$ cat src/rtl/mux2_arbiter_pkg.sv
// Shared types and default sizing for the two-requester packet arbiter.
package mux2_arbiter_pkg;

    typedef enum logic [1:0] {
        IDLE  = 2'd0,
        BUSY0 = 2'd1,
        BUSY1 = 2'd2
    } state_t;

    localparam int DEFAULT_WIDTH     = 8;
    localparam int DEFAULT_MAX_BEATS = 16;

endpackage

$ cat src/rtl/mux2_1.sv
// Single-bit 2:1 multiplexer cell; sel=1 picks b.
module mux2_1 (
    input  logic a,
    input  logic b,
    input  logic sel,
    output logic y
);

    assign y = sel ? b : a;

endmodule

$ cat src/rtl/mux2_arbiter.sv
// Round-robin arbiter that locks the shared output to one requester for a
// whole packet, with a forced release after MAX_BEATS beats.
module mux2_arbiter
    import mux2_arbiter_pkg::*;
#(
    parameter int WIDTH     = DEFAULT_WIDTH,
    parameter int MAX_BEATS = DEFAULT_MAX_BEATS
) (
    input  logic             clk,
    input  logic             rst,
    input  logic             req0,
    input  logic             req1,
    input  logic [WIDTH-1:0] data0,
    input  logic [WIDTH-1:0] data1,
    input  logic             last0,
    input  logic             last1,
    output logic             ready0,
    output logic             ready1,
    output logic             grant0,
    output logic             grant1,
    output logic             out_valid,
    output logic [WIDTH-1:0] out_data,
    output logic             out_last,
    input  logic             out_ready,
    output logic             overrun
);

    localparam logic [7:0] MAX_CNT = 8'(MAX_BEATS);

    state_t     state, state_n;
    logic       prio, prio_n;
    logic [7:0] cnt, cnt_n;
    logic [7:0] cnt_inc;
    logic [WIDTH-1:0] mux_data;
    logic       xfer;
    logic       at_max;
    logic       release_pkt;

    assign grant0 = (state == BUSY0);
    assign grant1 = (state == BUSY1);

    genvar i;
    generate
        for (i = 0; i < WIDTH; i++) begin : g_mux
            mux2_1 u_mux (
                .a  (data0[i]),
                .b  (data1[i]),
                .sel(grant1),
                .y  (mux_data[i])
            );
        end
    endgenerate

    // Payload and handshake are purely combinational so a locked beat passes
    // straight through with no added latency.
    always_comb begin
        out_valid   = (grant0 & req0) | (grant1 & req1);
        out_data    = out_valid ? mux_data : '0;
        out_last    = out_valid & (grant1 ? last1 : last0);
        ready0      = grant0 & req0 & out_ready;
        ready1      = grant1 & req1 & out_ready;
        xfer        = out_valid & out_ready;
        cnt_inc     = cnt + 8'd1;
        at_max      = (cnt_inc == MAX_CNT);
        release_pkt = xfer & (out_last | at_max);
        overrun     = xfer & ~out_last & at_max;
    end

    always_comb begin
        state_n = state;
        prio_n  = prio;
        cnt_n   = cnt;
        case (state)
            IDLE: begin
                if (req0 && req1) state_n = prio ? BUSY1 : BUSY0;
                else if (req0)    state_n = BUSY0;
                else if (req1)    state_n = BUSY1;
            end
            BUSY0: begin
                if (release_pkt) begin
                    prio_n  = 1'b1;
                    cnt_n   = '0;
                    state_n = req1 ? BUSY1 : IDLE;
                end else if (xfer) begin
                    cnt_n = cnt_inc;
                end
            end
            BUSY1: begin
                if (release_pkt) begin
                    prio_n  = 1'b0;
                    cnt_n   = '0;
                    state_n = req0 ? BUSY0 : IDLE;
                end else if (xfer) begin
                    cnt_n = cnt_inc;
                end
            end
            default: begin
                state_n = IDLE;
                cnt_n   = '0;
            end
        endcase
    end

    always_ff @(posedge clk or posedge rst) begin
        if (rst) begin
            state <= IDLE;
            prio  <= 1'b0;
            cnt   <= '0;
        end else begin
            state <= state_n;
            prio  <= prio_n;
            cnt   <= cnt_n;
        end
    end

endmodule

$ cat config.mk
export PLATFORM = ihp-sg13g2
export DESIGN_NAME = mux2_arbiter
export DESIGN_NICKNAME = d
export VERILOG_FILES = /design/src/rtl/mux2_arbiter_pkg.sv /design/src/rtl/mux2_1.sv /design/src/rtl/mux2_arbiter.sv
export SDC_FILE = /design/constraint.sdc
export NUM_CORES = 1
export LEC_CHECK = 0
export BUFFER_PORTS_ARGS = -buffer_cell sg13g2_buf_4
export CORE_UTILIZATION = 40
export DETAILED_ROUTE_END_ITERATION = 10
export GPL_ROUTABILITY_DRIVEN = 0
export PLACE_DENSITY = 0.66
export SYNTH_ARGS = -nofsm -noshare
export SYNTH_HDL_FRONTEND = slang
export SYNTH_SLANG_ARGS = --single-unit
$ cat constraint.sdc
create_clock -name clk -period 1.8 [get_ports clk]
set_clock_uncertainty 0.1 [all_clocks]
set_input_delay 0.18 -clock clk [delete_from_list [all_inputs] [get_ports clk]]
set_output_delay 0.18 -clock clk [all_outputs]
set_load 0.1 [all_outputs]
-- Word level (Yosys, flattened, before mapping)
Cells that the tools add are included.
- bits of input ports: 23
- bits in registers: 11
- output and inout port bits: 15
- word-level logic and storage cells: 56
- mux-type cells: 25
- eq/ne operators: 7
- add/subtract/negate cells: 1
- reductions and logical operators: 7
- bitwise logic cells: 13
- operators by type and width (cell ; count):
    two-way mux 8 bit ; 3
    one-hot mux 8 bit (2 select lines) ; 1
    two-way mux 2 bit ; 7
    two-way mux 1 bit ; 12
    AND 1 bit ; 9
    adder 8 x 1 -> 8 bit, second input constant ; 1
    equality test 8 x 5 -> 1 bit, second input constant ; 1
    one-hot mux 2 bit (3 select lines) ; 1
    AND reduction 3 bit ; 2
    != test 2 x 1 -> 1 bit, second input constant ; 2
    != test 4 bit, second input constant ; 1
    != test 3 x 1 -> 1 bit, second input constant ; 1
    equality test 2 x 1 -> 1 bit, second input constant ; 1
    equality test 2 bit, second input constant ; 1
    logical NOT 2 bit ; 1
    inverter 1 bit ; 2
    OR 1 bit ; 2
    one-hot mux 1 bit (2 select lines) ; 1
    AND reduction 2 bit ; 1
    nonzero test 2 bit ; 1
    OR reduction 2 bit ; 1
    logical AND 1 bit ; 1

-- Logic depth before layout (Yosys ltp)
Gate-level depths: netlist of the first run.
- word-level depth: 8
- gate-level depth with buffers: 8
- mapped depth without buffers: 5

-- Cells and area by module
Synthesis of the first run repeated with hierarchy kept, for this count alone.
- cells, all modules: 113
- area total of the unflattened synthesis: 1581.9 um^2
- modules (own cells, without submodules) (module ; times used ; cells each ; area each (um^2) ; seq. area each (um^2)):
    mux2_arbiter ; 1 ; 105 ; 1436.7 ; 538.9
    mux2_1 ; 8 ; 1 ; 18.1 ; 0.0

-- Worst setup path after synthesis of the first run
OpenSTA, ideal clock, no wires.
- path type: reg-to-output
- from: reg state[0]
- to: out out_data[0]
- path slack: -0.117 ns
- path buffers: 2
- data arrival time: 1.637 ns
- required time: 1.520 ns
- stages on the path, launching flop included: 7
- cells stage by stage: dfrbpq_1 > nand2b_2 > buf_8 > inv_1 > buf_1 > nand2_1 > a21oi_1
- cells in the longest elaborated chain, start to end: 4
- elaborated cells on any way between the ends: 7
- classes of those cells: eq/ne (2); mux (2); bitwise (3)
- RTL lines (item ; RTL line ; source):
    start, declared ; mux2_arbiter.sv:30 ; state_t state, state_n;
    start signal, assigned ; mux2_arbiter.sv:110 ; state <= state_n;
    equality test 2 bit * ; mux2_arbiter.sv:40 ; assign grant1 = (state == BUSY1);
    net grant1 ; mux2_arbiter.sv:20 ; output logic grant1,
    AND 1 bit ; mux2_arbiter.sv:57 ; out_valid = (grant0 & req0) | (grant1 & req1);
    OR 1 bit ; mux2_arbiter.sv:57 ;
    two-way mux 8 bit * ; mux2_arbiter.sv:58 ; out_data = out_valid ? mux_data : '0;
    end, declared ; mux2_arbiter.sv:22 ; output logic [WIDTH-1:0] out_data,
Mark *: on every way through the listed nets, which the timed path passes. The rest lies on a longest branch.

-- Worst setup path in the final report of the first run
- from: reg state[1]
- to: out out_last
- cells in the longest elaborated chain, start to end: 4
- elaborated cells on any way between the ends: 7
- classes of those cells: eq/ne (2); mux (1); bitwise (4)
- RTL lines (item ; RTL line ; source):
    equality test 2 x 1 -> 1 bit or equality test 2 bit (tied branches) ; mux2_arbiter.sv:39, mux2_arbiter.sv:40 ;
    AND 1 bit ; mux2_arbiter.sv:57 ;
    OR 1 bit ; mux2_arbiter.sv:57 ;
    AND 1 bit * ; mux2_arbiter.sv:59 ; out_last = out_valid & (grant1 ? last1 : last0);
    end, declared ; mux2_arbiter.sv:23 ; output logic out_last,
Mark *: on every way between the ends. The rest lies on a longest branch, timed or not.

==> results of run 1 <==
worst max-delay path: stages, from the launching register on:
cell	delay [ns]
dfrbpq_1	0.26
buf_1	0.14
nand3b_1	0.14
and2_1	0.14
buf_1	0.19
nor2b_1	0.10
buf_4	0.19
stage by stage:
stage / util (%) / setup slack (ns)
final: 57.2 / 0.186
after CTS: 57.2 / 0.199
after global placement: 56.3 / 0.379
after global routing: 57.2 / 0.0803
after detailed placement: 56.3 / 0.345
after floorplan: - / 0.0143
Yosys cell counts:
cell,n
a21o_1,2
a21oi_1,12
a22oi_1,2
and2_1,3
and3_1,1
and4_1,1
buf_1,3
buf_4,3
buf_8,2
dfrbpq_1,11
inv_1,7
mux2_1,1
mux2_2,3
nand2_1,29
nand2b_1,4
nand2b_2,1
nand3_1,9
nand3b_1,5
nand4_1,7
nor2_1,5
nor2b_1,3
nor3_1,1
nor3_2,1
nor4_1,1
o21ai_1,3
or2_1,2
or2_2,1
placed cells by master, fill, tap and decap left out, types with 4 or more instances in the layout:
cell type   n
a21oi_1     4
nand4_1     7
dfrbpq_1   11
nand2b_1    4
buf_4      37
a21oi_2     8
inv_1       8
nor2_1      5
nand3_1     9
nand2_1    29
nand3b_1    5
buf_1       8
area by class of cell:
| cell class | instances | area (um2) | area share (%) |
|---|---|---|---|
| timing repair buffer | 45 | 595 | 27.4 |
| multi-input combinational | 97 | 971 | 44.6 |
| inverter | 7 | 38.1 | 1.75 |
| clock inverter | 1 | 5.44 | 0.250 |
| clock buffer | 3 | 27.2 | 1.25 |
| sequential | 11 | 539 | 24.8 |
flip-flops by register name (all words and copies together) (netlist names):
register / cells
cnt: 8
prio: 1
state: 2
logic make-up (layout without fill, tap and decap cells):
kind of cell | Yosys count | in the layout | synth area share, %
compound gates | 19 | 19 | 11.3
flops | 11 | 11 | 33.3
simple gates | 74 | 74 | 41.2
mux | 4 | 4 | 4.83
buf+inv | 15 | 56 | 9.32
per-layer routing:
layer   global-route usage (%)  vias to the layer above  routed length [um]
Metal1                       -                      509                   -
Metal4                       0                        0                  20
Metal5                       0                        -                   0
Metal3                    9.09                        9                1860
Metal2                    13.8                      407                1840
final timing paths:
path,end,slack (ns),depth (start not counted),from
max,out_last,0.19,6,state[1]
min,state[0],0.10,3,req0
max reg2reg,cnt[4],0.29,6,cnt[1]
min reg2reg,cnt[3],0.25,2,cnt[3]
max in group asynchronous,cnt[4],1.13,3,rst
min in group asynchronous,state[0],0.16,2,rst
where the power goes:
part | switching [mW] | total [mW] | internal [mW]
Combinational | 0.526 | 0.801 | 0.275
Sequential | 0.0727 | 0.531 | 0.459
Clock | 0.0565 | 0.0917 | 0.0351
Total | 0.656 | 1.42 | 0.769
==> metrics, run 1 <==
drt wl/cell=22.7 um; GR Util All Layers=5.58%; pin count of the biggest net entering global routing=9; required time of the critical path=1.52 ns; later-pin clock latency in the skew report=0.18 ns; non-filler instance count after layout=164; placed inst area=0.00214 mm2; clk buf depth=2; Crit Path Class=register to primary output; crit start category=register; Starting Density=42.5%; fin crit period=1.61 ns; Worst-path clk slew=0.07 ns; core outline area=0.00380 mm2; CP endpoint kind=primary output; Root Driver=buf_2; placed cells=160; final slew viol count=0; Max Fclk=0.620 GHz; CTS sink count=11; ratio of final minimum period to clock period=89.6%; first-pass GRT wire length=6010 um; number of port buffers=37; row cnt=16; Detail Route Antenna Nets=0; Ys Warns=1; Die ar.=0.00972 mm2; Post-CTS Resized=0; via count=925; DRC viols=0; post-synth top area share=33.3%; Design Area, Final=0.00218 mm2; share of cells above drive strength 1=32.9%; antenna violations before repair=0; post-synthesis cell count=123; I/O pins=38; number of diodes=0; critical path arrival=1.33 ns; register bit total from synthesis=11; Post-Synthesis Mean Instance Area=13.1 um2; Distinct cells, synth=27; Post-CTS Hold Buffers=0; Area Overhead vs Synth=34.6%; # Max-Cap Violations=0; register area share after synthesis=33.3%; Worst-Margin Slew=0.323 ns; grt ovf=0; vias per cell=5.64; hold_ws=0.103 ns; min-delay worst type=primary input to register; CP Max Fanout=8; top cell type by total area after synthesis=dfrbpq_1; final hold vios=0; Post-CTS Setup Bufs=0; TritonCTS clock tree=done; FILL cells=220; RSZ-0062 raised after global routing=no; relative slew slack=87.1%; Power Total=1.42 mW; CTS H-tree lvls=1; status=completed; pwr dens=655 mW/mm2; vias in the first global route=953; total length of routed wires=3720 um; drt pass-1 iters=4; Netlist Area Pre-Place=0.00162 mm2; peak supply drop=5.06 mV; post-synth net total=146; initial DRC count=47; n_taps=0; Die Y=98.6 um; leak pwr=116 nW; Area contributors post-synth=dfrbpq_1 (33%), nand2_1 (13%), a21oi_1 (6.7%), nand3_1 (5.1%), nand4_1 (4.7%); CTS Buf Count=3; Sum Neg Setup Slack=0 ns; max-fanout violation count=0; final setup vio count=0; hpwl dp=3090 um; die width=98.6 um; Layout Nets=188
Power figures use the tool's default switching activity.
==> inputs of run 2 (changes only) <==
--- a/config.mk
+++ b/config.mk
@@ -9,7 +9,7 @@
 export CORE_UTILIZATION = 40
 export DETAILED_ROUTE_END_ITERATION = 10
 export GPL_ROUTABILITY_DRIVEN = 0
-export PLACE_DENSITY = 0.66
+export PLACE_DENSITY_LB_ADDON = 0.08
 export SYNTH_ARGS = -nofsm -noshare
 export SYNTH_HDL_FRONTEND = slang
 export SYNTH_SLANG_ARGS = --single-unit
==> run 2 against run 1 <==
Against the previous run:
- combinational power is essentially flat
- count of clock-buffer cells in the layout unchanged
- largest cell class unchanged
- via count rose by 1.1%
- critical endpoint is now overrun
==> metrics, run 2 (synthesized netlist as in run 1, its figures left out) <==
worst r2r path cells=5 (-1); final slew viol count=0 (unchanged); n_taps=0 (unchanged); peak supply drop=7.14 mV (+41%); Worst-Margin Slew=0.391 ns (+0.0684 ns); share of cells above drive strength 1=32.9% (unchanged); final setup vio count=0 (unchanged); drt wl/cell=22.7 um (-0.13%); Top delay family on crit path=simple AND/OR/NAND/NOR gates; status=completed; clk buf depth=2 (unchanged); final hold vios=0 (unchanged); vias in the first global route=935 (-1.9%); TritonCTS clock tree=done; total length of routed wires=3720 um (-0.13%); GR Util All Layers=5.51% (-0.078 points); # Max-Cap Violations=0 (unchanged); Max Fclk=0.680 GHz (+9.7%); Slowest-stage cell, CP=nor4_1; crit path from=cnt[1]; Crit Path Class=register to primary output; row cnt=16 (unchanged); Crit Reg-Reg Endpoint=prio; grt ovf=0 (unchanged); crit start category=register; CP max stage delay=0.31 ns (+0.05 ns); Post-CTS Resized=0 (unchanged); Root Driver=buf_2; CTS sink count=11 (unchanged); first-pass GRT wire length=5850 um (-2.8%); most common cell after layout, fill and taps aside=buf_4; leak pwr=114 nW (-1.4%); Die ar.=0.00972 mm2 (unchanged); CP Depth=5 (-1); ratio of final minimum period to clock period=81.7% (-8.0 points); Layout Nets=188 (unchanged); Worst-path clk slew=0.06 ns (about the same); Post-CTS Setup Bufs=0 (unchanged); Power Total=1.42 mW (-0.59%); number of diodes=0 (unchanged); Post-CTS Hold Buffers=0 (unchanged); die width=98.6 um (unchanged); CP Max Fanout=6 (-2); Layout Utilization=57.2% (unchanged); placed inst area=0.00214 mm2 (unchanged); CTS H-tree lvls=1 (unchanged); vias per cell=5.70 (+1.1%); RSZ-0062 raised after global routing=no; CP endpoint kind=primary output; r2r setup slk=0.36 ns (+0.07 ns); critical path arrival=1.19 ns (-0.14 ns); via count=935 (+1.1%); pwr dens=651 mW/mm2 (-0.59%); most frequent cells in the layout=buf_4 (37), nand2_1 (29), dfrbpq_1 (11), nand3_1 (9); number of port buffers=37 (unchanged); initial DRC count=65 (+38%); CTS Buf Count=3 (unchanged); core outline area=0.00380 mm2 (unchanged); Design Area, Final=0.00218 mm2 (unchanged); min-delay worst type=primary input to register; required time of the critical path=1.52 ns (about the same); max FFs per register=8 (unchanged); Area Overhead vs Synth=34.6% (unchanged); Starting Density=42.5% (unchanged); max-fanout violation count=0 (unchanged); Die Y=98.6 um (unchanged); Sum Neg Setup Slack=0 ns (unchanged); Detail Route Antenna Nets=0 (unchanged); CP cell instances=nand2_1 > nor4_1 > nand2b_1 > nor2_1 > buf_4; antenna violations before repair=0 (unchanged); I/O pins=38 (unchanged); later-pin clock latency in the skew report=0.16 ns (-0.02 ns); drt pass-1 iters=4 (unchanged); DRC viols=0 (unchanged); biggest regs=cnt x8, state x2, prio x1; fin crit period=1.47 ns (-0.143 ns); worst reg2reg path startpoint=cnt[1]; HP Start=req0; hpwl dp=3070 um (-0.43%); Biggest register=cnt; worst setup path endpoint=overrun; pin count of the biggest net entering global routing=9 (unchanged); relative slew slack=84.4% (-2.7 points); FILL cells=227 (+3.2%); WP buf/inv=1 (-2)
==> run 2: cell counts in the layout (fill, tap and decap cells not counted) <==
Identical to the previous run, type by type.
==> run 2: through the flow <==
stage / worst slack (ns) / instances / hold WS (ns)
CTS: 0.307 / 164 / 0.110
finish: 0.330 / 164 / 0.116
global placement: 0.440 / 160 / 0.231
detailed placement: 0.337 / 160 / 0.234
floorplan: 0.0143 / 123 / 0.202
global route: 0.187 / 164 / 0.108
==> run 2: power breakdown <==
| part | internal [mW] | switching, mW |
|---|---|---|
| clock | 0.0349 | 0.0484 |
| sequential | 0.460 | 0.0724 |
| combinational | 0.275 | 0.526 |
==> run 2: layout make-up <==
cell class | instances | area [um2] | share of cell area [%]
inverters | 7 | 38.1 | 1.75
clock inverters | 1 | 5.44 | 0.250
multi-input cells | 97 | 971 | 44.6
repair buffers | 45 | 595 | 27.4
clock buffers | 3 | 27.2 | 1.25
flip-flops and latches | 11 | 539 | 24.8
==> run 2: routing by layer <==
layer | track usage [%] | part of all wire (%) | wire length, um | vias to the layer above
Metal2 | 14.1 | 51 | 1880 | 417
Metal4 | 0 | 1.1 | 42 | 0
Metal1 | - | - | - | 507
Metal3 | 8.59 | 48 | 1790 | 11
Metal5 | 0 | 0 | 0 | -
==> run 2: how the worst min path moves through the flow <==
stage	endpoint	slack [ns]	cells after the start
finish	state[0]	0.12	3
global route	state[0]	0.11	3
CTS	state[0]	0.11	3
detailed placement	cnt[2]	0.23	2
global placement	cnt[2]	0.23	2
floorplan	cnt[2]	0.20	2
==> run 2: tightest hold or removal path, delay by kind of cell <==
kind | cells | cell delay, ns
buf+inv | 1 | 0.07
compound gates | 1 | 0.07
simple gates | 1 | 0.04
==> inputs of run 3 (changes only) <==
--- a/config.mk
+++ b/config.mk
@@ -5,6 +5,7 @@
 export SDC_FILE = /design/constraint.sdc
 export NUM_CORES = 1
 export LEC_CHECK = 0
+export ABC_AREA = 1
 export BUFFER_PORTS_ARGS = -buffer_cell sg13g2_buf_4
 export CORE_UTILIZATION = 40
 export DETAILED_ROUTE_END_ITERATION = 10
==> constraint.sdc (replaced) <==
create_clock -name clk -period 1.4 [get_ports clk]
set_clock_uncertainty 0.1 [all_clocks]
set_input_delay 0.14 -clock clk [delete_from_list [all_inputs] [get_ports clk]]
set_output_delay 0.14 -clock clk [all_outputs]
set_load 0.1 [all_outputs]
==> run 3 against run 2 <==
Against the previous run:
- register-to-register slack got worse by 0.26 ns
- die area fell by 1.9%
- worst setup slack lost 0.28 ns
- global-route usage up 0.45 points
- highest routed layer unchanged
- largest cell class unchanged
- sequential share of layout area is 1.3 points lower
- critical endpoint unchanged
- power grew 37%
==> metrics, run 3 <==
status=completed; top-count cell post-synth=nand2_1; placed cells=176 (+10%); drt wl/cell=21.2 um (-6.6%); worst setup path endpoint=overrun; final setup vio count=0 (unchanged); Post-Synthesis Mean Instance Area=11.6 um2 (-12%); leak pwr=107 nW (-6.0%); most common cell after layout, fill and taps aside=buf_4; Detail Route Antenna Nets=0 (unchanged); critical path arrival=1.11 ns (-0.08 ns); peak supply drop=11.3 mV (+58%); Layout Nets=211 (+12%); RSZ-0062 raised after global routing=yes; drt pass-1 iters=4 (unchanged); Crit Reg-Reg Endpoint=state[0]; vias per cell=5.29 (-7.1%); share of cells above drive strength 1=32.6% (-0.31 points); number of port buffers=37 (unchanged); Area contributors post-synth=dfrbpq_1 (34%), nand2_1 (11%), nor2b_1 (10%), nor2_1 (7.9%), inv_1 (6.6%); WL Metal3=1830 um (+1.8%); clk buf depth=2 (unchanged); row cnt=16 (unchanged); pwr dens=830 mW/mm2 (+28%); final hold vios=0 (unchanged); crit start category=register; Worst-path clk slew=0.07 ns (about the same); proportion of synthesized area in mux cells=0% (-4.8 points); post-place setup slack=0.0622 ns (-0.275 ns); min-delay worst type=primary input to register; non-filler instance count after layout=187 (+14%); GR Util All Layers=5.95% (+0.45 points); TritonCTS clock tree=done; antenna violations before repair=0 (unchanged); post-synthesis compound-gate area fraction=9.48% (-1.9 points); # Max-Cap Violations=0 (unchanged); biggest regs=cnt x8, state x2, prio x1; ratio of final minimum period to clock period=96.1%; CTS sink count=11 (unchanged); Netlist Area Pre-Place=0.00157 mm2 (-2.9%); CTS Buf Count=3 (unchanged); placed inst area=0.00214 mm2 (-0.17%); Crit Path Class=register to primary output; later-pin clock latency in the skew report=0.17 ns (about the same); post-synthesis simple-gate area fraction=42.4% (+1.2 points); via count=990 (+5.9%); Starting Density=41.9% (-0.60 points); top cell type by total area after synthesis=dfrbpq_1; Area Overhead vs Synth=48.6%; n_taps=0 (unchanged); die width=97.6 um (-0.95%); Metal4 wire len=102 um (+140%); register area share after synthesis=34.3% (+1.0 points); hpwl dp=3190 um (+3.8%); DRC viols=0 (unchanged); Post-synth top flop=dfrbpq_1; max FFs per register=8 (unchanged); final slew viol count=0 (unchanged); Hold Crit Depth=5 (+2); worst r2r path cells=11 (+6); most frequent cells in the layout=buf_4 (29), nand2_1 (23), inv_1 (19), nor2b_1 (18), nor2_1 (14); Die Y=97.6 um (-0.95%); XOR/XNOR Fraction of Synth Area=4.62% (+4.6 points); CP endpoint kind=primary output; fin crit period=1.35 ns; initial DRC count=58 (-11%); DRT Metal2 WL=2030 um (+8.0%); max-fanout violation count=0 (unchanged); Post-CTS Hold Buffers=0 (unchanged); grt ovf=0 (unchanged); crit path from=state[1]; post-synthesis cell count=135 (+9.8%); required time of the critical path=1.16 ns (-0.36 ns); post-synth net total=158 (+8.2%); Final WS setup=0.0541 ns (-0.276 ns); Sum Neg Setup Slack=0 ns (unchanged); Biggest register=cnt; Max Fclk=0.743 GHz; r2r setup slk=0.10 ns (-0.26 ns); CTS H-tree lvls=1 (unchanged); register bit total from synthesis=11 (unchanged); Ys Warns=1 (unchanged); Root Driver=buf_2; Worst-Margin Slew=0.216 ns (-0.175 ns); post-synth top area share=34.3% (+1.0 points); pin count of the biggest net entering global routing=9 (unchanged); Die ar.=0.00953 mm2 (-1.9%); Post-synth top cells=nand2_1 (24), inv_1 (19), nor2b_1 (18), nor2_1 (17); Layout Utilization=62.3% (+5.1 points); number of diodes=0 (unchanged); first-pass GRT wire length=6180 um (+5.7%); Distinct cells, synth=21 (-22%); vias in the first global route=1010 (+8.0%); I/O pins=38 (unchanged); relative slew slack=91.4% (+7.0 points); total length of routed wires=3960 um (+6.5%); core outline area=0.00374 mm2 (-1.5%); combinational family with the most area after synthesis=simple AND/OR/NAND/NOR gates; Design Area, Final=0.00233 mm2 (+7.2%); worst reg2reg path startpoint=state[1]; CP Max Fanout=6 (unchanged)
[run 3: cell count changes in the layout (fill, tap and decap cells not counted), sizes merged, moves of 5 or more]
cell	before	now
buf	48	53
nor2b	3	18
nand3b	5	0
nor2	5	19
inv	8	22
o21ai	3	11
a21oi	12	4
[run 3: area by class of cell]
cell class / instances / area [um2]
fill: 207 / 1410
timing repair buffer: 50 / 726
clock inverter: 1 / 5.44
inverter: 21 / 123
clock buffer: 3 / 27.2
multi-input combinational: 101 / 904
sequential: 11 / 546
[run 3: routing by layer]
layer	vias to the layer above	share of wire, %	GRT usage (%)
Metal4	0	2.6	0
Metal3	22	46	9.95
Metal1	527	-	-
Metal5	-	0	0
Metal2	441	51	14.4
[run 3: where the power goes]
group / switching [mW] / total (mW) / internal [mW]
registers: 0.0490 / 0.589 / 0.540
clock network: 0.0670 / 0.112 / 0.0451
logic: 0.820 / 1.23 / 0.414
[run 3: worst min path at each step]
stage          from        to  slack, ns
2_1_floorplan  prio      prio       0.18
3_3_place_gp   prio      prio       0.20
3_5_place_dp   prio      prio       0.20
4_1_cts        req0  state[0]       0.10
5_1_grt        req0  state[0]       0.11
6_report       req0  state[0]       0.11
[run 3: cells by family after synthesis]
logic type / after synthesis
XOR/XNOR: 5
AND/OR/NAND/NOR: 80
AO/OA/AOI/OAI: 16
flip-flops: 11
buffers and inverters: 23
[run 3: stage by stage]
step | power (mW) | hold slack [ns]
floorplan | 1.39 | 0.182
global placement | 1.67 | 0.203
detailed placement | 1.68 | 0.201
CTS | 1.81 | 0.102
global route | 2.05 | 0.114
finish | 1.94 | 0.110
[run 3: timing repair]
item,CTS,global route
pin swaps,0,2
endpoints found under the setup margin,9,17
resized for setup,4,16
setup buffers,0,7
[run 3: worst max-delay path: stages, from the launching register on]
cell and delay, ns:
dfrbpq_2 0.23, inv_2 0.05, nand3_1 0.12, nand2_2 0.08, nand2_2 0.08, nor2_2 0.07
nand2_2 0.09, nor2_2 0.08, buf_8 0.12
